This design was run with modified .lib files in place of the original ASAP7 PDK's. Gate delays, capacitances and power were changed (see the excerpt below), so these are not the results of the original ASAP7. The PDK's .lef, .gds and wire RC files are unchanged.

--- src/rtl/nor_logic_sequencer.sv ---
// -----------------------------------------------------------------------------
// nor_logic_sequencer
//
// Multi-pass controller that time-shares one external WIDTH-bit bitwise NOR
// unit to compute NOR, OR, AND, NAND, XOR, XNOR and NOTA. One NOR pass is
// issued per RUN cycle. Intermediate values are kept in the temps t1..t3, and
// the final value is returned over a valid/ready response channel.
//
// Handshakes (both channels): a transfer happens on a rising clk edge where
// valid && ready are both high. The request side is ready only in IDLE. The
// response side holds resp_valid, resp_result and resp_err stable until the
// consumer takes the result with resp_ready.
//
// Parameters
//   WIDTH       operand/result width, also the width of the shared NOR unit
//   ERR_VALUE   result returned for the illegal opcode 3'b111
//
// Ports
//   clk, rst_n               clock (rising edge), asynchronous active-low reset
//   req_valid / req_ready    request handshake (req_ready high only in IDLE)
//   req_op, req_a, req_b     opcode and operands, captured on acceptance
//   nor_a, nor_b, nor_r      shared NOR unit (nor_r is combinational)
//   resp_valid / resp_ready  response handshake
//   resp_result, resp_err    final value and illegal-opcode flag
//   busy                     high whenever the FSM is not in IDLE
//   perf_passes              (only with NOR_SEQ_PERF_CNT_EN) count of RUN cycles
//
// Configuration macro: NOR_SEQ_PERF_CNT_EN adds the perf_passes counter port.
// -----------------------------------------------------------------------------
module nor_logic_sequencer #(
  parameter int               WIDTH     = 32,
  parameter logic [WIDTH-1:0] ERR_VALUE = '0
) (
  input  logic             clk,
  input  logic             rst_n,
  input  logic             req_valid,
  output logic             req_ready,
  input  logic [2:0]       req_op,
  input  logic [WIDTH-1:0] req_a,
  input  logic [WIDTH-1:0] req_b,
  output logic [WIDTH-1:0] nor_a,
  output logic [WIDTH-1:0] nor_b,
  input  logic [WIDTH-1:0] nor_r,
  output logic             resp_valid,
  input  logic             resp_ready,
  output logic [WIDTH-1:0] resp_result,
  output logic             resp_err,
`ifdef NOR_SEQ_PERF_CNT_EN
  output logic [31:0]      perf_passes,
`endif
  output logic             busy
);

  localparam logic [2:0] OP_NOR  = 3'b000;
  localparam logic [2:0] OP_OR   = 3'b001;
  localparam logic [2:0] OP_AND  = 3'b010;
  localparam logic [2:0] OP_NAND = 3'b011;
  localparam logic [2:0] OP_XOR  = 3'b100;
  localparam logic [2:0] OP_XNOR = 3'b101;
  localparam logic [2:0] OP_NOTA = 3'b110;
  localparam logic [2:0] OP_ILL  = 3'b111;

  typedef enum logic [1:0] {
    S_IDLE = 2'd0,
    S_RUN  = 2'd1,
    S_DONE = 2'd2
  } state_t;

  // Where the NOR output of the current pass is written.
  typedef enum logic [1:0] {
    D_T1 = 2'd0,
    D_T2 = 2'd1,
    D_T3 = 2'd2,
    D_R  = 2'd3
  } dest_t;

  state_t           state_q, state_d;
  logic [2:0]       op_q;
  logic [WIDTH-1:0] a_q, b_q;
  logic [WIDTH-1:0] t1_q, t2_q, t3_q;
  logic [2:0]       pass_q;
  logic             err_settle_q;
  dest_t            dest;
  logic             accept;
  logic             last_pass;

  assign accept    = req_valid && req_ready;
  assign last_pass = (state_q == S_RUN) && (dest == D_R);

  // ---------------------------------------------------------------------------
  // State register
  // ---------------------------------------------------------------------------
  always_ff @(posedge clk or negedge rst_n) begin
    if (!rst_n) begin
      state_q <= S_IDLE;
    end else begin
      state_q <= state_d;
    end
  end

  // ---------------------------------------------------------------------------
  // Next-state logic
  // ---------------------------------------------------------------------------
  always_comb begin
    state_d = state_q;
    case (state_q)
      S_IDLE: begin
        if (accept) begin
          state_d = (req_op == OP_ILL) ? S_DONE : S_RUN;
        end
      end
      S_RUN: begin
        if (last_pass) begin
          state_d = S_DONE;
        end
      end
      S_DONE: begin
        if (resp_valid && resp_ready) begin
          state_d = S_IDLE;
        end
      end
      default: state_d = S_IDLE;
    endcase
  end

  // ---------------------------------------------------------------------------
  // Output logic: handshake flags and the NOR pass table
  // ---------------------------------------------------------------------------
  // req_ready is gated by rst_n so that every output reads 0 while reset is
  // asserted; it rises as soon as reset is released.
  assign req_ready = (state_q == S_IDLE) && rst_n;
  assign busy      = (state_q != S_IDLE);
  // An illegal opcode enters DONE straight from IDLE, but its response is held
  // back for one cycle so it appears one edge after acceptance.
  assign resp_valid = (state_q == S_DONE) && !err_settle_q;

  always_comb begin
    nor_a = '0;
    nor_b = '0;
    dest  = D_R;
    if (state_q == S_RUN) begin
      case (op_q)
        OP_NOR: begin
          nor_a = a_q; nor_b = b_q; dest = D_R;
        end
        OP_NOTA: begin
          nor_a = a_q; nor_b = a_q; dest = D_R;
        end
        OP_OR: begin
          case (pass_q)
            3'd0:    begin nor_a = a_q;  nor_b = b_q;  dest = D_T1; end
            default: begin nor_a = t1_q; nor_b = t1_q; dest = D_R;  end
          endcase
        end
        OP_AND, OP_NAND: begin
          // AND ends at pass 2; NAND parks that value in t3 and inverts it.
          case (pass_q)
            3'd0: begin nor_a = a_q; nor_b = a_q; dest = D_T1; end
            3'd1: begin nor_a = b_q; nor_b = b_q; dest = D_T2; end
            3'd2: begin
              nor_a = t1_q;
              nor_b = t2_q;
              dest  = (op_q == OP_AND) ? D_R : D_T3;
            end
            default: begin nor_a = t3_q; nor_b = t3_q; dest = D_R; end
          endcase
        end
        OP_XNOR, OP_XOR: begin
          // XNOR ends at pass 3; XOR parks that value in t3 and inverts it.
          case (pass_q)
            3'd0: begin nor_a = a_q; nor_b = b_q;  dest = D_T1; end
            3'd1: begin nor_a = a_q; nor_b = t1_q; dest = D_T2; end
            3'd2: begin nor_a = b_q; nor_b = t1_q; dest = D_T3; end
            3'd3: begin
              nor_a = t2_q;
              nor_b = t3_q;
              dest  = (op_q == OP_XNOR) ? D_R : D_T3;
            end
            default: begin nor_a = t3_q; nor_b = t3_q; dest = D_R; end
          endcase
        end
        default: begin
          // Illegal opcodes never enter RUN; finish at once if one ever does.
          dest = D_R;
        end
      endcase
    end
  end

  // ---------------------------------------------------------------------------
  // Datapath registers: captured request, temps, pass index, response
  // ---------------------------------------------------------------------------
  always_ff @(posedge clk or negedge rst_n) begin
    if (!rst_n) begin
      op_q         <= 3'b000;
      a_q          <= '0;
      b_q          <= '0;
      t1_q         <= '0;
      t2_q         <= '0;
      t3_q         <= '0;
      pass_q       <= 3'd0;
      resp_result  <= '0;
      resp_err     <= 1'b0;
      err_settle_q <= 1'b0;
    end else begin
      err_settle_q <= accept && (req_op == OP_ILL);
      if (accept) begin
        op_q   <= req_op;
        a_q    <= req_a;
        b_q    <= req_b;
        pass_q <= 3'd0;
        if (req_op == OP_ILL) begin
          resp_result <= ERR_VALUE;
          resp_err    <= 1'b1;
        end
      end else if (state_q == S_RUN) begin
        pass_q <= pass_q + 3'd1;
        case (dest)
          D_T1: t1_q <= nor_r;
          D_T2: t2_q <= nor_r;
          D_T3: t3_q <= nor_r;
          default: begin
            resp_result <= nor_r;
            resp_err    <= 1'b0;
          end
        endcase
      end
    end
  end

`ifdef NOR_SEQ_PERF_CNT_EN
  // Free-running count of NOR passes issued; wraps naturally at 32 bits.
  always_ff @(posedge clk or negedge rst_n) begin
    if (!rst_n) begin
      perf_passes <= 32'd0;
    end else if (state_q == S_RUN) begin
      perf_passes <= perf_passes + 32'd1;
    end
  end
`endif

endmodule

--- config.mk ---
export PLATFORM = asap7
export DESIGN_NAME = nor_logic_sequencer
export DESIGN_NICKNAME = d
export VERILOG_FILES = /design/src/rtl/nor_logic_sequencer.sv
export SDC_FILE = /design/constraint.sdc
export NUM_CORES = 1
export LEC_CHECK = 0
export BUFFER_PORTS_ARGS = -buffer_cell BUFx2_ASAP7_75t_R
export CORE_ASPECT_RATIO = 1.4
export CORE_MARGIN = 1
export CORE_UTILIZATION = 50
export CORNER = TC
export DETAILED_ROUTE_END_ITERATION = 10
export GPL_TIMING_DRIVEN = 0
export PLACE_DENSITY = 0.78
export SLEW_MARGIN = 20
export SYNTH_ARGS = -nofsm -noshare
export SYNTH_HDL_FRONTEND = slang
export SYNTH_SLANG_ARGS = --single-unit
export TC_NLDM_LIB_FILES = /design/modified/asap7sc7p5t_AO_RVT_TT_nldm_211120.lib /design/modified/asap7sc7p5t_INVBUF_RVT_TT_nldm_220122.lib /design/modified/asap7sc7p5t_OA_RVT_TT_nldm_211120.lib /design/modified/asap7sc7p5t_SIMPLE_RVT_TT_nldm_211120.lib /design/modified/asap7sc7p5t_SEQ_RVT_TT_nldm_220123.lib
--- constraint.sdc ---
# times in ps, capacitances in fF
create_clock -name clk -period 220 [get_ports clk]
set_clock_uncertainty 20 [all_clocks]
set_input_delay 11 -clock clk [delete_from_list [all_inputs] [get_ports clk]]
set_output_delay 11 -clock clk [all_outputs]
set_load 2 [all_outputs]
--- asap7_excerpts/config.mk ---
# From asap7/config.mk (excerpt)
# The design's config.mk overrides what is set with ?=.
export DONT_USE_CELLS          = *x1p*_ASAP7* *xp*_ASAP7*
export DONT_USE_CELLS          += SDF* ICG*
export IO_PLACER_H             ?= M4
export IO_PLACER_V             ?= M5
export PLACE_DENSITY ?= 0.60
export MIN_ROUTING_LAYER       ?= M2
export MIN_CLK_ROUTING_LAYER   ?= M4
export MAX_ROUTING_LAYER       ?= M7
--- asap7_excerpts/tech.lef ---
# From asap7/lef/asap7_tech_1x_201209.lef (excerpt)
LAYER M1
  TYPE ROUTING ;
  DIRECTION VERTICAL ;
  PITCH 0.036 ;
  WIDTH 0.018 ;
END M1
LAYER M2
  TYPE ROUTING ;
  DIRECTION HORIZONTAL ;
  WIDTH 0.018 ;
  PITCH 0.045 0.036 ;
END M2
LAYER M3
  TYPE ROUTING ;
  DIRECTION VERTICAL ;
  PITCH 0.036 ;
  WIDTH 0.018 ;
END M3
LAYER M4
  TYPE ROUTING ;
  DIRECTION HORIZONTAL ;
  PITCH 0.048 ;
  WIDTH 0.024 ;
END M4
LAYER M5
  TYPE ROUTING ;
  DIRECTION VERTICAL ;
  PITCH 0.048 ;
  WIDTH 0.024 ;
END M5
LAYER M6
  TYPE ROUTING ;
  DIRECTION HORIZONTAL ;
  PITCH 0.064 ;
  WIDTH 0.032 ;
END M6
LAYER M7
  TYPE ROUTING ;
  DIRECTION VERTICAL ;
  PITCH 0.064 ;
  WIDTH 0.032 ;
  TYPE ROUTING ;
  DIRECTION VERTICAL ;
END M7
# From asap7/lef/asap7sc7p5t_28_R_1x_220121a.lef (excerpt)
SITE asap7sc7p5t
  CLASS CORE ;
  SIZE 0.054 BY 0.270 ;
END asap7sc7p5t
--- asap7_excerpts/setRC.tcl ---
# From asap7/setRC.tcl (excerpt)
# kohm/um and fF/um, for estimates until the routed wires are extracted.
set_layer_rc -layer M2 -resistance 4.62311E-02 -capacitance 1.84542E-01
set_layer_rc -layer M3 -resistance 3.63251E-02 -capacitance 1.53955E-01
set_layer_rc -layer M4 -resistance 2.03083E-02 -capacitance 1.89434E-01
set_layer_rc -layer M5 -resistance 1.93005E-02 -capacitance 1.71593E-01
set_layer_rc -layer M6 -resistance 1.18619E-02 -capacitance 1.76146E-01
set_layer_rc -layer M7 -resistance 1.25311E-02 -capacitance 1.47030E-01
set_wire_rc -signal -resistance 3.23151E-02 -capacitance 1.73323E-01
set_wire_rc -clock -resistance 5.13971E-02 -capacitance 1.44549E-01
--- asap7_excerpts/modified/cells.lib ---
/* modified .lib: these are not the original PDK's values */
/* Excerpt of the modified library that the flow read. Cells: for some kinds of gate, the type with
   the most instances after synthesis (run 1). It also covers part of the worst setup path after
   layout (run 1). Delay tables are given for some arcs of that path, cut to the rows and columns
   near its slews and loads. Where several tables fit an arc's edges, the slowest sets its delay;
   tables that set no delay on this path are left out. The other tables are samples, cut to their
   first index points. All files have the units and conditions of the first. Everything else is left
   out. */
/* /design/modified/asap7sc7p5t_AO_RVT_TT_nldm_211120.lib (modified) */
library (asap7sc7p5t_AO_RVT_TT_nldm_211120) {
  delay_model : table_lookup;
  capacitive_load_unit (1,ff);
  leakage_power_unit : "1pW";
  time_unit : "1ps";
  voltage_unit : "1V";
  input_threshold_pct_fall : 50;
  input_threshold_pct_rise : 50;
  nom_voltage : 0.7;
  output_threshold_pct_fall : 50;
  output_threshold_pct_rise : 50;
  slew_lower_threshold_pct_fall : 10;
  slew_lower_threshold_pct_rise : 10;
  slew_upper_threshold_pct_fall : 90;
  slew_upper_threshold_pct_rise : 90;
  lu_table_template (delay_template_7x7_x1) {
    variable_1 : input_net_transition;
    variable_2 : total_output_net_capacitance;
  }
  power_lut_template (power_template_7x7_x1) {
    variable_1 : input_transition_time;
    variable_2 : total_output_net_capacitance;
  }
  cell (AO21x1_ASAP7_75t_R) {
    area : 0.08748;
    leakage_power () {
      value : 148.026;
    }
    pin (Y) {
      direction : output;
      function : "(A1 * A2) + (B)";
      internal_power () {
        related_pin : "B";
        when : "(!A1 * !A2)";
        rise_power (power_template_7x7_x1) {
          index_1 ("5, 10, 20");
          index_2 ("0.72, 1.44, 2.88");
          values ( \
            "0.123308, 0.128254, 0.132303", \
            "0.118233, 0.122899, 0.127097", \
            "0.11326, 0.117193, 0.12249" \
          );
        }
      }
    }
    pin (A1) {
      direction : input;
      capacitance : 0.500422;
      rise_capacitance : 0.500422;
      fall_capacitance : 0.492731;
    }
    pin (A2) {
      direction : input;
      capacitance : 0.513018;
      rise_capacitance : 0.513018;
      fall_capacitance : 0.512649;
    }
    pin (B) {
      direction : input;
      capacitance : 0.513663;
      rise_capacitance : 0.508059;
      fall_capacitance : 0.513663;
    }
  }
  cell (AOI22x1_ASAP7_75t_R) {
    area : 0.1458;
    pin (Y) {
      direction : output;
      function : "(!A1 * !B1) + (!A1 * !B2) + (!A2 * !B1) + (!A2 * !B2)";
      timing () {
        related_pin : "A1";
        timing_sense : negative_unate;
        timing_type : combinational;
        when : "(A2 * !B1 * B2)";
        cell_rise (delay_template_7x7_x1) {
          index_1 ("20, 40, 80");
          index_2 ("1.44, 2.88");
          values ( \
            "16.072, 20.7633", \
            "20.9691, 26.1892", \
            "27.5955, 34.7213" \
          );
        }
      }
    }
    pin (A1) {
      direction : input;
      capacitance : 0.964125;
      rise_capacitance : 0.964125;
      fall_capacitance : 0.948321;
    }
    pin (A2) {
      direction : input;
      capacitance : 1.08492;
      rise_capacitance : 1.08487;
      fall_capacitance : 1.08492;
    }
    pin (B1) {
      direction : input;
      capacitance : 0.87971;
      rise_capacitance : 0.87971;
      fall_capacitance : 0.878861;
    }
    pin (B2) {
      direction : input;
      capacitance : 1.00922;
      rise_capacitance : 0.996606;
      fall_capacitance : 1.00922;
    }
  }
}
/* /design/modified/asap7sc7p5t_INVBUF_RVT_TT_nldm_220122.lib (modified) */
library (asap7sc7p5t_INVBUF_RVT_TT_nldm_211120) {
  lu_table_template (delay_template_7x7_x1) {
    variable_1 : input_net_transition;
    variable_2 : total_output_net_capacitance;
  }
  cell (BUFx12f_ASAP7_75t_R) {
    area : 0.26244;
    pin (Y) {
      direction : output;
      function : "A";
      timing () {
        related_pin : "A";
        timing_sense : positive_unate;
        timing_type : combinational;
        cell_rise (delay_template_7x7_x1) {
          index_1 ("10, 20, 40");
          index_2 ("5.76, 11.52, 23.04");
          values ( \
            "12.8904, 14.8557, 18.2769", \
            "15.3474, 17.3034, 20.7269", \
            "19.0471, 21.0538, 24.5466" \
          );
        }
      }
    }
    pin (A) {
      direction : input;
      capacitance : 2.27259;
      rise_capacitance : 2.27259;
      fall_capacitance : 2.27117;
    }
  }
  cell (BUFx2_ASAP7_75t_R) {
    area : 0.0729;
    leakage_power () {
      value : 177.354;
    }
    pin (Y) {
      direction : output;
      function : "A";
    }
    pin (A) {
      direction : input;
      capacitance : 0.518251;
      rise_capacitance : 0.518251;
      fall_capacitance : 0.518203;
    }
  }
  cell (BUFx3_ASAP7_75t_R) {
    area : 0.08748;
    pin (Y) {
      direction : output;
      function : "A";
      timing () {
        related_pin : "A";
        timing_sense : positive_unate;
        timing_type : combinational;
        cell_fall (delay_template_7x7_x1) {
          index_1 ("10, 20");
          index_2 ("1.44, 2.88");
          values ( \
            "13.933, 15.6305", \
            "16.7371, 18.4197" \
          );
        }
      }
    }
    pin (A) {
      direction : input;
      capacitance : 0.610702;
      rise_capacitance : 0.610702;
      fall_capacitance : 0.610679;
    }
  }
  cell (BUFx6f_ASAP7_75t_R) {
    area : 0.1458;
    pin (Y) {
      direction : output;
      function : "A";
      timing () {
        related_pin : "A";
        timing_sense : positive_unate;
        timing_type : combinational;
        cell_rise (delay_template_7x7_x1) {
          index_1 ("20, 40, 80");
          index_2 ("11.52, 23.04, 46.08");
          values ( \
            "20.0436, 26.0776, 37.8143", \
            "23.9234, 29.9876, 41.7495", \
            "29.2343, 35.3063, 47.0967" \
          );
        }
      }
    }
    pin (A) {
      direction : input;
      capacitance : 1.16678;
      rise_capacitance : 1.16564;
      fall_capacitance : 1.16678;
    }
  }
  cell (INVx1_ASAP7_75t_R) {
    area : 0.04374;
    leakage_power () {
      value : 50.6472;
    }
    pin (Y) {
      direction : output;
      function : "!A";
      timing () {
        related_pin : "A";
        timing_sense : negative_unate;
        timing_type : combinational;
        cell_rise (delay_template_7x7_x1) {
          index_1 ("5, 10, 20");
          index_2 ("0.72, 1.44");
          values ( \
            "4.14429, 5.90475", \
            "5.21962, 6.96954", \
            "6.95592, 9.16116" \
          );
        }
      }
    }
    pin (A) {
      direction : input;
      capacitance : 0.576533;
      rise_capacitance : 0.576533;
      fall_capacitance : 0.576272;
    }
  }
}
/* /design/modified/asap7sc7p5t_OA_RVT_TT_nldm_211120.lib (modified) */
library (asap7sc7p5t_OA_RVT_TT_nldm_211120) {
  lu_table_template (delay_template_7x7_x1) {
    variable_1 : input_net_transition;
    variable_2 : total_output_net_capacitance;
  }
  power_lut_template (power_template_7x7_x1) {
    variable_1 : input_transition_time;
    variable_2 : total_output_net_capacitance;
  }
  cell (OAI22x1_ASAP7_75t_R) {
    area : 0.1458;
    leakage_power () {
      value : 193.538;
    }
    pin (Y) {
      direction : output;
      function : "(!A1 * !A2) + (!B1 * !B2)";
      timing () {
        related_pin : "A2";
        timing_sense : negative_unate;
        timing_type : combinational;
        when : "(!A1 * B1 * !B2)";
        cell_fall (delay_template_7x7_x1) {
          index_1 ("5, 10");
          index_2 ("0.72, 1.44, 2.88");
          values ( \
            "5.52917, 6.85336, 9.43628", \
            "6.4746, 7.79774, 10.4183" \
          );
        }
      }
      internal_power () {
        related_pin : "B2";
        when : "(!A1 * A2 * !B1)";
        rise_power (power_template_7x7_x1) {
          index_1 ("5, 10");
          index_2 ("0.72, 1.44, 2.88");
          values ( \
            "0.394366, 0.395227, 0.396827", \
            "0.388124, 0.388274, 0.392576" \
          );
        }
      }
    }
    pin (A1) {
      direction : input;
      capacitance : 0.792;
      rise_capacitance : 0.780123;
      fall_capacitance : 0.792;
    }
    pin (A2) {
      direction : input;
      capacitance : 0.894068;
      rise_capacitance : 0.894068;
      fall_capacitance : 0.892655;
    }
    pin (B1) {
      direction : input;
      capacitance : 0.724274;
      rise_capacitance : 0.723031;
      fall_capacitance : 0.724274;
    }
    pin (B2) {
      direction : input;
      capacitance : 0.830125;
      rise_capacitance : 0.830125;
      fall_capacitance : 0.818662;
    }
  }
}
/* /design/modified/asap7sc7p5t_SIMPLE_RVT_TT_nldm_211120.lib (modified) */
library (asap7sc7p5t_SIMPLE_RVT_TT_nldm_211120) {
  lu_table_template (delay_template_7x7_x1) {
    variable_1 : input_net_transition;
    variable_2 : total_output_net_capacitance;
  }
  cell (AND3x1_ASAP7_75t_R) {
    area : 0.08748;
    leakage_power () {
      value : 83.6308;
    }
    pin (Y) {
      direction : output;
      function : "(A * B * C)";
      timing () {
        related_pin : "A";
        timing_sense : positive_unate;
        timing_type : combinational;
        cell_rise (delay_template_7x7_x1) {
          index_1 ("5, 10, 20");
          index_2 ("0.72, 1.44, 2.88");
          values ( \
            "14.018, 16.4388, 20.5787", \
            "14.8474, 17.2984, 21.3907", \
            "16.6817, 19.0622, 23.1949" \
          );
        }
      }
    }
    pin (A) {
      direction : input;
      capacitance : 0.430521;
      rise_capacitance : 0.430044;
      fall_capacitance : 0.430521;
    }
    pin (B) {
      direction : input;
      capacitance : 0.403701;
      rise_capacitance : 0.403701;
      fall_capacitance : 0.395004;
    }
    pin (C) {
      direction : input;
      capacitance : 0.403172;
      rise_capacitance : 0.403172;
      fall_capacitance : 0.393672;
    }
  }
  cell (MAJx2_ASAP7_75t_R) {
    area : 0.13122;
    leakage_power () {
      value : 173.044;
    }
    pin (Y) {
      direction : output;
      function : "(A * B) + (A * C) + (B * C)";
      timing () {
        related_pin : "A";
        timing_sense : positive_unate;
        timing_type : combinational;
        cell_rise (delay_template_7x7_x1) {
          index_1 ("5, 10");
          index_2 ("1.44, 2.88");
          values ( \
            "14.1742, 16.6894", \
            "15.1391, 17.6493" \
          );
        }
      }
    }
    pin (A) {
      direction : input;
      capacitance : 0.484071;
      rise_capacitance : 0.483776;
      fall_capacitance : 0.484071;
    }
    pin (B) {
      direction : input;
      capacitance : 0.913445;
      rise_capacitance : 0.906204;
      fall_capacitance : 0.913445;
    }
    pin (C) {
      direction : input;
      capacitance : 0.776798;
      rise_capacitance : 0.776798;
      fall_capacitance : 0.776124;
    }
  }
  cell (NAND2x1_ASAP7_75t_R) {
    area : 0.08748;
    leakage_power () {
      value : 91.2355;
    }
    pin (Y) {
      direction : output;
      function : "(!A) + (!B)";
      timing () {
        related_pin : "A";
        timing_sense : negative_unate;
        timing_type : combinational;
        cell_rise (delay_template_7x7_x1) {
          index_1 ("5, 10, 20");
          index_2 ("0.72, 1.44");
          values ( \
            "6.95266, 8.93867", \
            "8.10197, 10.1532", \
            "10.553, 12.5655" \
          );
        }
      }
    }
    pin (A) {
      direction : input;
      capacitance : 0.831754;
      rise_capacitance : 0.831754;
      fall_capacitance : 0.801336;
    }
    pin (B) {
      direction : input;
      capacitance : 0.831878;
      rise_capacitance : 0.830628;
      fall_capacitance : 0.831878;
    }
  }
  cell (NOR2x1_ASAP7_75t_R) {
    area : 0.08748;
    leakage_power () {
      value : 132.121;
    }
    pin (Y) {
      direction : output;
      function : "(!A * !B)";
      timing () {
        related_pin : "A";
        timing_sense : negative_unate;
        timing_type : combinational;
        cell_rise (delay_template_7x7_x1) {
          index_1 ("5, 10, 20");
          index_2 ("0.72, 1.44, 2.88");
          values ( \
            "8.26157, 10.759, 15.6791", \
            "9.60001, 12.1172, 17.0628", \
            "11.7251, 14.526, 19.4982" \
          );
        }
      }
    }
    pin (A) {
      direction : input;
      capacitance : 0.670911;
      rise_capacitance : 0.645708;
      fall_capacitance : 0.670911;
    }
    pin (B) {
      direction : input;
      capacitance : 0.681511;
      rise_capacitance : 0.681511;
      fall_capacitance : 0.679856;
    }
  }
  cell (OR3x1_ASAP7_75t_R) {
    area : 0.08748;
    leakage_power () {
      value : 108.665;
    }
    pin (Y) {
      direction : output;
      function : "(A) + (B) + (C)";
      timing () {
        related_pin : "A";
        timing_sense : positive_unate;
        timing_type : combinational;
        cell_rise (delay_template_7x7_x1) {
          index_1 ("5, 10");
          index_2 ("0.72, 1.44");
          values ( \
            "10.1116, 12.4374", \
            "11.3851, 13.7065" \
          );
        }
      }
    }
    pin (A) {
      direction : input;
      capacitance : 0.561934;
      rise_capacitance : 0.561934;
      fall_capacitance : 0.559941;
    }
    pin (B) {
      direction : input;
      capacitance : 0.525409;
      rise_capacitance : 0.514656;
      fall_capacitance : 0.525409;
    }
    pin (C) {
      direction : input;
      capacitance : 0.525681;
      rise_capacitance : 0.513924;
      fall_capacitance : 0.525681;
    }
  }
  cell (TIEHIx1_ASAP7_75t_R) {
    area : 0.04374;
    leakage_power () {
      value : 1.17496;
    }
    pin (H) {
      direction : output;
      function : "1";
    }
  }
  cell (XNOR2x1_ASAP7_75t_R) {
    area : 0.17496;
    pin (Y) {
      direction : output;
      function : "(A * B) + (!A * !B)";
      timing () {
        related_pin : "A";
        timing_sense : positive_unate;
        timing_type : combinational;
        when : "B";
        cell_fall (delay_template_7x7_x1) {
          index_1 ("5, 10");
          index_2 ("2.88, 5.76, 11.52");
          values ( \
            "26.7107, 35.6272, 53.5511", \
            "28.6692, 37.6893, 55.5463" \
          );
        }
      }
    }
    pin (A) {
      direction : input;
      capacitance : 1.13967;
      rise_capacitance : 1.11477;
      fall_capacitance : 1.13967;
    }
    pin (B) {
      direction : input;
      capacitance : 1.13726;
      rise_capacitance : 1.12908;
      fall_capacitance : 1.13726;
    }
  }
  cell (XNOR2x2_ASAP7_75t_R) {
    area : 0.16038;
    leakage_power () {
      value : 309.863;
    }
    pin (Y) {
      direction : output;
      function : "(A * B) + (!A * !B)";
    }
    pin (A) {
      direction : input;
      capacitance : 0.729491;
      rise_capacitance : 0.726295;
      fall_capacitance : 0.729491;
    }
    pin (B) {
      direction : input;
      capacitance : 0.705261;
      rise_capacitance : 0.705261;
      fall_capacitance : 0.626827;
    }
  }
}
/* /design/modified/asap7sc7p5t_SEQ_RVT_TT_nldm_220123.lib (modified) */
library (asap7sc7p5t_SEQ_RVT_TT_nldm_220123) {
  lu_table_template (delay_template_7x7) {
    variable_1 : input_net_transition;
    variable_2 : total_output_net_capacitance;
  }
  power_lut_template (passive_power_template_7x1) {
    variable_1 : input_transition_time;
  }
  cell (DFFASRHQNx1_ASAP7_75t_R) {
    area : 0.37908;
    leakage_power () {
      value : 366.465;
    }
    pin (QN) {
      direction : output;
      function : "IQN";
      timing () {
        related_pin : "CLK";
        timing_sense : non_unate;
        timing_type : rising_edge;
        cell_fall (delay_template_7x7) {
          index_1 ("5, 10, 20, 40");
          index_2 ("0.72, 1.44");
          values ( \
            "51.27, 56.9703", \
            "52.9472, 58.6607", \
            "56.2375, 61.9526", \
            "61.7823, 67.5043" \
          );
        }
      }
    }
    pin (CLK) {
      direction : input;
      capacitance : 0.328658;
      rise_capacitance : 0.328658;
      fall_capacitance : 0.327378;
      internal_power () {
        when : "(!D * !RESETN * !SETN * !QN)";
        rise_power (passive_power_template_7x1) {
          index_1 ("5, 10");
          values ( \
            "0.293715, 0.290519" \
          );
        }
      }
    }
    pin (D) {
      direction : input;
      capacitance : 0.398792;
      rise_capacitance : 0.398792;
      fall_capacitance : 0.396716;
    }
    pin (RESETN) {
      direction : input;
      capacitance : 0.525251;
      rise_capacitance : 0.525251;
      fall_capacitance : 0.5235;
    }
    pin (SETN) {
      direction : input;
      capacitance : 0.766409;
      rise_capacitance : 0.76484;
      fall_capacitance : 0.766409;
    }
    ff (IQN,IQNN) {
      clear : "!SETN";
      clocked_on : "CLK";
      next_state : "!D";
      preset : "!RESETN";
    }
  }
}
Results with the modified .lib:
# Cells and area after synthesis (run 1), for the excerpt's cell types
synth_cells_by_type:
  columns: ["cell_type", "count", "total_area_um2"]
  rows:
  - ["AO21x1", 238, 20.820]
  - ["DFFASRHQNx1", 202, 76.574]
  - ["AND3x1", 162, 14.172]
  - ["INVx1", 160, 6.998]
  - ["OAI22x1", 126, 18.371]
  - ["BUFx2", 122, 8.894]
  - ["NOR2x1", 61, 5.336]
  - ["BUFx3", 48, 4.199]
  - ["BUFx6f", 40, 5.832]
  - ["OR3x1", 35, 3.062]
  - ["NAND2x1", 18, 1.575]
  - ["BUFx12f", 4, 1.050]
  - ["XNOR2x2", 2, 0.321]
  - ["XNOR2x1", 1, 0.175]
  - ["AOI22x1", 1, 0.146]
  - ["MAJx2", 1, 0.131]
  - ["TIEHIx1", 1, 0.044]
  - ["types not in the excerpt (24)", 424, 51.030]
  - ["all cells", 1646, 218.729]

# Worst setup path after layout (run 1), arc by arc
# Loads are pin plus wire capacitance. Wire resistance can move a delay away from a plain table lookup.
layout_launch:
  path_type: "reg-to-output"
  launch_clk_at_ps: 60.0
layout_arcs:
  columns: ["cell_type", "arc", "edges", "input_wire_delay_ps", "input_transition_ps", "output_load_fF", "cell_delay_ps", "t_out_ps"]
  rows:
  - ["DFFASRHQNx1", "CLK to QN", "rise to fall", 0.0, 11.4, 1.20, 57.2, 117.2]
  - ["BUFx6f", "A to Y", "fall to fall", 0.1, 24.8, 6.60, 19.2, 136.6]
  - ["XNOR2x1", "A to Y", "fall to fall", 0.5, 9.9, 3.18, 29.5, 166.5]
  - ["AOI22x1", "A1 to Y", "fall to rise", 0.1, 29.2, 1.62, 18.9, 185.5]
  - ["BUFx6f", "A to Y", "rise to rise", 0.2, 22.6, 13.39, 19.3, 204.9]
  - ["BUFx12f", "A to Y", "rise to rise", 4.7, 24.6, 9.64, 16.6, 226.2]
  - ["BUFx12f", "A to Y", "rise to rise", 2.8, 13.6, 7.30, 14.1, 243.1]
  - ["OAI22x1", "A2 to Y", "rise to fall", 0.6, 8.5, 1.29, 7.2, 250.9]
  - ["AOI21x1", "B to Y", "fall to rise", 0.2, 14.0, 1.00, 11.6, 262.6]
  - ["AOI21x1", "A2 to Y", "rise to fall", 0.1, 13.8, 1.37, 9.6, 272.3]
  - ["BUFx3", "A to Y", "fall to fall", 0.2, 18.4, 2.28, 17.2, 289.7]
layout_path_end:
  t_arrival_ps: 289.9
  required_ps: 189.0
  slack_ps: -100.9

Results with the modified .lib:
==> results of run 1 <==
[through the flow]
| stage | setup WS [ps] | area, um^2 | power (mW) |
|---|---|---|---|
| finish | -100.9 | 306.3 | 9.529 |
| global route | -106.6 | 306.3 | 9.668 |
| CTS | -96.13 | 299.6 | 9.110 |
| detailed placement | -77.62 | 251.2 | 7.717 |
| global placement | -224.1 | 250.3 | 7.644 |
| floorplan | -13.41 | 230.3 | 6.677 |
[tightest hold or removal path, stage by stage]
cell,delay [ps]
BUFx2_ASAP7_75t_R,12
BUFx2_ASAP7_75t_R,13
BUFx2_ASAP7_75t_R,13
BUFx2_ASAP7_75t_R,12
BUFx2_ASAP7_75t_R,12
AND3x1_ASAP7_75t_R,9
AO21x1_ASAP7_75t_R,13
[synthesized netlist by cell type (2+ instances only)]
master	instances
OA222x2_ASAP7_75t_R	35
XNOR2x2_ASAP7_75t_R	2
OA21x2_ASAP7_75t_R	97
OAI21x1_ASAP7_75t_R	32
BUFx3_ASAP7_75t_R	48
OR4x1_ASAP7_75t_R	3
BUFx4f_ASAP7_75t_R	4
AO21x1_ASAP7_75t_R	238
AO32x1_ASAP7_75t_R	32
AND2x2_ASAP7_75t_R	24
NAND2x2_ASAP7_75t_R	6
AOI21x1_ASAP7_75t_R	90
BUFx2_ASAP7_75t_R	122
BUFx12f_ASAP7_75t_R	4
INVx2_ASAP7_75t_R	2
AO22x1_ASAP7_75t_R	27
BUFx6f_ASAP7_75t_R	40
OAI22x1_ASAP7_75t_R	126
OA22x2_ASAP7_75t_R	29
DFFASRHQNx1_ASAP7_75t_R	202
AO21x2_ASAP7_75t_R	12
OR3x1_ASAP7_75t_R	35
AO221x1_ASAP7_75t_R	6
OR2x2_ASAP7_75t_R	7
AND3x1_ASAP7_75t_R	162
NAND2x1_ASAP7_75t_R	18
OA211x2_ASAP7_75t_R	9
INVx1_ASAP7_75t_R	160
OA31x2_ASAP7_75t_R	2
NOR2x1_ASAP7_75t_R	61
[cell families (layout without fill, tap and decap cells)]
kind of cell | Yosys count | after routing | synth area share (%)
AOI/OAI and AO/OA | 738 | 738 | 38.89
xor gates and xnor gates | 4 | 4 | 0.3066
adders and majority gates | 1 | 1 | 0.05999
buffers and inverters | 380 | 1116 | 12.60
DFF | 202 | 202 | 35.01
other | 1 | 202 | 0.02000
and+or+nand+nor | 320 | 320 | 13.12
[sequential cells by signal, summed over array words and instances, names as in the netlist]
name          flops
resp_err          1
t2_q             32
err_settle_q      1
b_q              32
op_q              3
resp_result      32
t3_q             32
a_q              32
t1_q             32
state_q           2
pass_q            3
[timing repair]
action	CTS	global route
setup buffers	27	28
endpoints found under the hold margin	312	1
pin swaps	43	20
resized for setup	245	84
cloned	14	8
hold buffers	456	1
setup endpoints to repair	265	266
[placed cells by master (no fill, tap or decap), types with 3 or more instances in the layout]
cell type                synthesis  layout
BUFx12f_ASAP7_75t_R              4      36
OAI22x1_ASAP7_75t_R            126     126
INVx2_ASAP7_75t_R                2       3
TIEHIx1_ASAP7_75t_R              1     202
AOI21x1_ASAP7_75t_R             90      90
OR2x2_ASAP7_75t_R                7       5
OA22x2_ASAP7_75t_R              29      29
NAND2x1_ASAP7_75t_R             18      15
INVx1_ASAP7_75t_R              160     159
AND3x1_ASAP7_75t_R             162     160
AO21x1_ASAP7_75t_R             238     237
BUFx2_ASAP7_75t_R              122     662
NAND2x2_ASAP7_75t_R              6       9
OA211x2_ASAP7_75t_R              9       9
DFFASRHQNx1_ASAP7_75t_R        202     202
OR3x1_ASAP7_75t_R               35      35
OAI21x1_ASAP7_75t_R             32      32
BUFx8_ASAP7_75t_R                0       3
OA222x2_ASAP7_75t_R             35      35
BUFx6f_ASAP7_75t_R              40     145
BUFx16f_ASAP7_75t_R              0      10
NOR2x1_ASAP7_75t_R              61      61
AND2x2_ASAP7_75t_R              24      23
BUFx3_ASAP7_75t_R               48      65
OA21x2_ASAP7_75t_R              97      97
AO221x1_ASAP7_75t_R              6       6
AO22x1_ASAP7_75t_R              27      27
BUFx4f_ASAP7_75t_R               4      23
AO32x1_ASAP7_75t_R              32      32
AO21x2_ASAP7_75t_R              12      13
BUFx24_ASAP7_75t_R               0       4
[where the power goes]
| part | switching (mW) | leakage (nW) | internal, mW |
|---|---|---|---|
| Combinational | 2.87 | 294 | 3.35 |
| Clock | 0.350 | 10.0 | 0.400 |
| Sequential | 0.609 | 44.9 | 1.95 |
| Total | 3.83 | 349 | 5.70 |
[metal layers]
layer | track usage [%] | up-vias | routed length, um
M5 | 7.264 | 9 | 548
M4 | 5.367 | 410 | 1401
M3 | 41.17 | 2712 | 4361
M6 | 0.1313 | 6 | 7
M2 | 36.68 | 12020 | 2223
M7 | 0.2147 | - | 11
M1 | - | 7544 | -
[worst paths after layout]
path,startpoint,end
min,req_a[13],a_q[13]
max in group asynchronous,rst_n,resp_result[24]
max,op_q[2],nor_a[29]
min reg2reg,resp_result[22],resp_result[22]
max reg2reg,pass_q[0],t3_q[28]
min in group asynchronous,rst_n,b_q[31]
[final cells by class]
| class | instances | area, um^2 | share of cell area [%] |
|---|---|---|---|
| buffer | 198 | 25.18 | 8.220 |
| multi-input combinational | 1063 | 115.2 | 37.61 |
| sequential | 202 | 76.57 | 25.00 |
| timing repair buffer | 736 | 63.01 | 20.57 |
| tap | 182 | 5.307 | 1.732 |
| tie | 202 | 8.835 | 2.884 |
| clock buffer | 16 | 4.724 | 1.542 |
| inverter | 162 | 7.130 | 2.327 |
| clock inverter | 4 | 0.3499 | 0.1142 |
==> metrics.csv, run 1 <==
stage,metric,value,unit
detailed_routing,ant_nets,0,
critical_path,crit_buf_inv,5,
critical_path,max_stage_delay,57,ps
floorplanning,coreArea,432.5,um^2
detailed_routing,postRouteWirelength,8.554,mm
sta,period_needed,320.9,ps
placed_design,io_buffer_count,201,
placed_design,place.detailed.hpwl,5.636,mm
floorplanning,initial_core_util,50.57,%
placed_design,gpl.final_weighted_congestion,0.6668,
critical_path,r2r_cells,11,
detailed_routing,drc_errors,0,
grt,grt.total_usage,18.65,%
clock_tree,worst_case_clock_buffer_depth,3,
cells_and_area,post_route_insts_no_fill,2765,
pwr,total_leakage_power,348.8,nW
synthesis,yosys_reg_bits,202,
grt,grt_first_pass_wirelength,11.90,mm
sta,final.period_utilization,145.9,%
floorplanning,die-height,26.75,um
min_path,worst_hold_path_type,input pin to flop,
grt,grt_pass1_vias,20020,
critical_path,cp_max_fo,9,
cells_and_area,final_layout_size_suffix_gt1_share,46.19,%
floorplanning,placement_rows,91,
pwr,power-per-cell-area,31110,nW/um^2
sta,finalSetupTns,-12169,ps
sta,final.setup.worst_slack,-100.9,ps
cells_and_area,num-fill-cells,1909,
floorplanning,i_o_pins,203,
clock_tree,worst_setup_hold_path_clk_slew,13,ps
critical_path,critical_path.startpoint_type,flop,
critical_path,timing.setup.critical_path_class,flop to output pin,
job,drv_cap,0,
synthesis,synth-warning-count,1,
sta,timing_worst_slew_pin_value,189.4,ps
sta,finalHoldViolCount,0,
clock_tree,worst_skew_pair.late_latency,62,ps
sta,timing.slew.headroom,40.82,%
synthesis,post_synth_inst_count,1646,
cells_and_area,antennaDiodeCount,0,
synthesis,synth_top_area_share,35.01,%
critical_path,sequence_of_cells_on_the_critical_path,BUFx6f > XNOR2x1 > AOI22x1 > BUFx6f > BUFx12f > BUFx12f > OAI22x1 > AOI21x1 > AOI21x1 > BUFx3,
clock_tree,clock_tree.root_cell,BUFx8_ASAP7_75t_R,
detailed_routing,detailedRoute.firstPassIterationCount,4,
clock_tree,clock_sinks,202,
synthesis,postSynth.topFlopCell,DFFASRHQNx1_ASAP7_75t_R,
floorplanning,fp.dieW,19.68,um
grt,grt_max_degree,68,
cells_and_area,util_after_layout,70.83,%
critical_path,timing.critical_path.slowest_stage_cell,DFFASRHQNx1_ASAP7_75t_R,
detailed_routing,post_drt_wl_per_cell,3.094,um
sta,final.hold.worst_slack,0.7829,ps
clock_tree,numCtsBuffers,12,
critical_path,crit_arrival,290,ps
min_path,worst_hold_path.num_cells,7,
detailed_routing,initialDrtViolationCount,586,
cells_and_area,number_of_nets_in_the_layout,2680,
synthesis,ys_async_sr_fraction,100.0,%
cells_and_area,areaGrowthSynthToFinish,40.05,%
critical_path,worst-endpoint-required,189,ps
synthesis,post_synth_design_cell_area,218.7,um^2
sta,drv_slew,0,
synthesis,ys_seq_area_share,35.01,%
critical_path,regToRegSetupSlack,-54,ps
run_status,violations,negative setup slack,
detailed_routing,post_drt_via_cell_ratio,8.210,
critical_path,worstSetupEndpointType,output pin,
synthesis,yosysUniqueCellTypes,41,
synthesis,netlist_top_cells_area,"DFFASRHQNx1_ASAP7_75t_R 35%, AO21x1_ASAP7_75t_R 9.5%, OAI22x1_ASAP7_75t_R 8.4%",
detailed_routing,num_vias,22700,
critical_path,cpLargestDelayFamily,buffers and inverters,
pwr,peakVddDrop,11820,uV
critical_path,cp.depth,10,
clock_tree,tritoncts,built,
sta,finalSetupViolCount,257,
grt,residual_overflow_from_global_routing,0,
sta,clock.fmax,3.116,GHz
synthesis,synth_largest_area_cell,DFFASRHQNx1_ASAP7_75t_R,
run_status,status,"complete, but fails checks",
floorplanning,dieArea,526.3,um^2
sta,grt_setup_unrepaired,yes,
placed_design,inst_count_dp,2232,
synthesis,post_synth.cell_area_avg,0.1329,um^2
clock_tree,cts_htree_levels,1,
(Power assumes the default switching activity.)
==> inputs of run 2 (changes only) <==
--- a/config.mk
+++ b/config.mk
@@ -12,7 +12,7 @@
 export CORNER = TC
 export DETAILED_ROUTE_END_ITERATION = 10
 export GPL_TIMING_DRIVEN = 0
-export PLACE_DENSITY = 0.78
+export PLACE_DENSITY = 0.76
 export SLEW_MARGIN = 20
 export SYNTH_ARGS = -nofsm -noshare
 export SYNTH_HDL_FRONTEND = slang
==> constraint.sdc (replaced) <==
# times in ps, capacitances in fF
create_clock -name clk -period 397 [get_ports clk]
set_clock_uncertainty 20 [all_clocks]
set_input_delay 19.85 -clock clk [delete_from_list [all_inputs] [get_ports clk]]
set_output_delay 19.85 -clock clk [all_outputs]
set_load 2 [all_outputs]
Results with the modified .lib:
==> metrics.csv, run 2 (synthesis gave the netlist of run 1 again) <==
stage,metric,value,unit,change
floorplanning,die-height,26.75,um,unchanged
critical_path,worst-endpoint-required,357,ps,was 189 ps
sta,final.hold.worst_slack,1.212,ps,was 0.7829 ps
critical_path,timing.setup.critical_path_class,flop to output pin,,unchanged
detailed_routing,num_vias,21690,,was 22700
cells_and_area,layout_common_cells,"758 x BUFx2_ASAP7_75t_R, 238 x AO21x1_ASAP7_75t_R, 202 x DFFASRHQNx1_ASAP7_75t_R, 202 x TIEHIx1_ASAP7_75t_R, 162 x AND3x1_ASAP7_75t_R",,"was 662 x BUFx2_ASAP7_75t_R, 237 x AO21x1_ASAP7_75t_R, 202 x DFFASRHQNx1_ASAP7_75t_R, 202 x TIEHIx1_ASAP7_75t_R, 160 x AND3x1_ASAP7_75t_R"
detailed_routing,post_drt_wl_per_cell,2.952,um,was 3.094 um
detailed_routing,postRouteWirelength,7.937,mm,was 8.554 mm
placed_design,io_buffer_count,201,,unchanged
sta,finalSetupTns,0,ps,was -12169 ps
pwr,total_leakage_power,291.0,nW,was 348.8 nW
job,drv_cap,0,,unchanged
pwr,p_sw_share,41.28,%,was 40.18%
floorplanning,dieArea,526.3,um^2,unchanged
clock_tree,tritoncts,built,,unchanged
grt,grt_first_pass_wirelength,11.45,mm,was 11.90 mm
detailed_routing,detailedRoute.firstPassIterationCount,4,,unchanged
clock_tree,worst_case_clock_buffer_depth,3,,unchanged
sta,timing_worst_slew_pin_value,147.0,ps,was 189.4 ps
sta,grt_setup_unrepaired,no,,was yes
clock_tree,worst_skew_pair.late_latency,60,ps,was 62 ps
critical_path,max_stage_delay,75,ps,was 57 ps
cells_and_area,num-fill-cells,2311,,was 1909
run_status,status,finished clean,,"was complete, but fails checks"
grt,grt_max_degree,77,,was 68
critical_path,crit_buf_inv,5,,unchanged
cells_and_area,areaGrowthSynthToFinish,30.42,%,was 40.05%
detailed_routing,post_drt_via_cell_ratio,8.066,,was 8.210
floorplanning,placement_rows,91,,unchanged
placed_design,gpl.final_weighted_congestion,0.6809,,was 0.6668
pwr,power-per-cell-area,17090,nW/um^2,was 31110 nW/um^2
sta,timing.slew.headroom,54.05,%,was 40.82%
clock_tree,clock_sinks,202,,unchanged
clock_tree,clock_tree.root_cell,BUFx8_ASAP7_75t_R,,unchanged
cells_and_area,most_common_cell_after_layout_fill_and_taps_aside,BUFx2_ASAP7_75t_R,,unchanged
placed_design,dpl_cell_area,248.7,um^2,was 251.2 um^2
grt,grt.total_usage,17.87,%,was 18.65%
pwr,power,4.874,mW,was 9.529 mW
min_path,worst_hold_path_type,input pin to flop,,unchanged
pwr,net-switching-power,2.012,mW,was 3.829 mW
pwr,cell_internal_pwr,2.862,mW,was 5.700 mW
critical_path,cpLargestDelayFamily,buffers and inverters,,unchanged
critical_path,worstSetupEndpointType,output pin,,unchanged
sta,clock.fmax,2.827,GHz,
detailed_routing,drc_errors,0,,unchanged
cells_and_area,number_of_nets_in_the_layout,2604,,was 2680
critical_path,critical_path.startpoint_type,flop,,unchanged
critical_path,sequence_of_cells_on_the_critical_path,BUFx6f > AND2x2 > NAND2x1 > BUFx6f > BUFx2 > OAI22x1 > OA21x2 > OA21x2 > BUFx6f > BUFx2,,was BUFx6f > XNOR2x1 > AOI22x1 > BUFx6f > BUFx12f > BUFx12f > OAI22x1 > AOI21x1 > AOI21x1 > BUFx3
floorplanning,initial_core_util,50.57,%,unchanged
pwr,seqPwrFrac,29.1,%,was 26.9%
floorplanning,coreArea,432.5,um^2,unchanged
critical_path,r2r_cells,9,,was 11
clock_tree,numCtsBuffers,13,,was 12
critical_path,crit_arrival,314,ps,was 290 ps
sta,finalHoldViolCount,0,,unchanged
critical_path,cpMostUsedCell,BUFx6f_ASAP7_75t_R,,
placed_design,inst_count_dp,2233,,was 2232
clock_tree,worst_setup_hold_path_clk_slew,12,ps,was 13 ps
clock_tree,cts.repair.resized,0,,was 245
cells_and_area,antennaDiodeCount,0,,unchanged
detailed_routing,ant_nets,0,,unchanged
cells_and_area,area.sequential,76.57,um^2,unchanged
clock_tree,holdBufCountCts,435,,was 456
cells_and_area,post_route_insts_no_fill,2689,,was 2765
critical_path,cp_max_fo,10,,was 9
cells_and_area,multi_input_comb_area,114.6,um^2,was 115.2 um^2
pwr,share_comb_of_total_power,63.0,%,was 65.2%
critical_path,cp.depth,10,,unchanged
grt,residual_overflow_from_global_routing,0,,unchanged
pwr,clkPwrFrac,7.9,%,about the same
grt,grt_pass1_vias,19580,,was 20020
pwr,peakVddDrop,5214,uV,was 11820 uV
floorplanning,fp.dieW,19.68,um,unchanged
min_path,worst_hold_path.num_cells,7,,unchanged
critical_path,timing.critical_path.slowest_stage_cell,DFFASRHQNx1_ASAP7_75t_R,,unchanged
cells_and_area,final_cell_area,285.3,um^2,was 306.3 um^2
sta,period_needed,353.7,ps,
sta,final.period_utilization,89.09,%,
sta,finalSetupViolCount,0,,was 257
clock_tree,cts_setup_buffers,0,,was 27
cells_and_area,final_layout_size_suffix_gt1_share,44.24,%,was 46.19%
sta,drv_slew,0,,unchanged
clock_tree,cts_htree_levels,1,,unchanged
placed_design,place.detailed.hpwl,5.743,mm,was 5.636 mm
floorplanning,i_o_pins,203,,unchanged
detailed_routing,initialDrtViolationCount,624,,was 586
-- run 2: cell count changes in the layout (fill, tap and decap cells not counted), sizes merged --
cell / delta
INV: -2
CKINVDC: +1
BUF: -75
-- run 2: final cells by class --
| type | count | share of cell area, % |
|---|---|---|
| inverters | 162 | 2.494 |
| plain buffers | 218 | 7.166 |
| repair buffers | 639 | 16.68 |
| flip-flops and latches | 202 | 26.84 |
| multi-input cells | 1063 | 40.16 |
| tie cells | 202 | 3.097 |
| well taps | 182 | 1.860 |
| clock buffers | 18 | 1.528 |
| clock inverters | 3 | 0.1687 |
-- run 2: layer usage --
layer	up-vias	GRT usage (%)	routed length (um)
M6	3	0.01194	3
M7	-	0.3972	20
M5	7	6.357	452
M4	367	4.489	1270
M3	2390	39.24	4033
M1	7391	-	-
M2	11530	36.49	2155
-- run 2: final timing paths --
check	startpoint	end	slack, ps
min in group asynchronous	rst_n	resp_result[15]	6
min reg2reg	resp_result[16]	resp_result[16]	29
min	nor_r[1]	resp_result[1]	1
max	pass_q[1]	nor_a[5]	43
max in group asynchronous	rst_n	t2_q[23]	236
max reg2reg	pass_q[1]	t2_q[22]	111
-- run 2: worst reg2reg max path, stage delays in order, from the launching register on --
cell	delay [ps]
DFFASRHQNx1_ASAP7_75t_R	74
BUFx6f_ASAP7_75t_R	25
BUFx6f_ASAP7_75t_R	18
OR4x1_ASAP7_75t_R	14
AND4x2_ASAP7_75t_R	30
BUFx2_ASAP7_75t_R	28
AND3x1_ASAP7_75t_R	21
BUFx2_ASAP7_75t_R	13
AO21x1_ASAP7_75t_R	11
BUFx2_ASAP7_75t_R	13
-- run 2: power groups by stage --
stage          clock network (mW)  logic (mW)  registers [mW]
2_1_floorplan                   0        2.30            1.35
3_5_place_dp                    0        2.81            1.42
4_1_cts                     0.385        3.00            1.41
6_report                    0.387        3.07            1.42
3_3_place_gp                    0        2.78            1.41
5_1_grt                     0.402        3.15            1.43
-- run 2: per-stage QoR --
stage          utilization, %  worst slack, ps
6_report                65.95            43.31
5_1_grt                 65.95            37.72
4_1_cts                 65.95            48.32
3_5_place_dp            57.50            111.7
3_3_place_gp            57.22           -55.30
2_1_floorplan               -            151.9
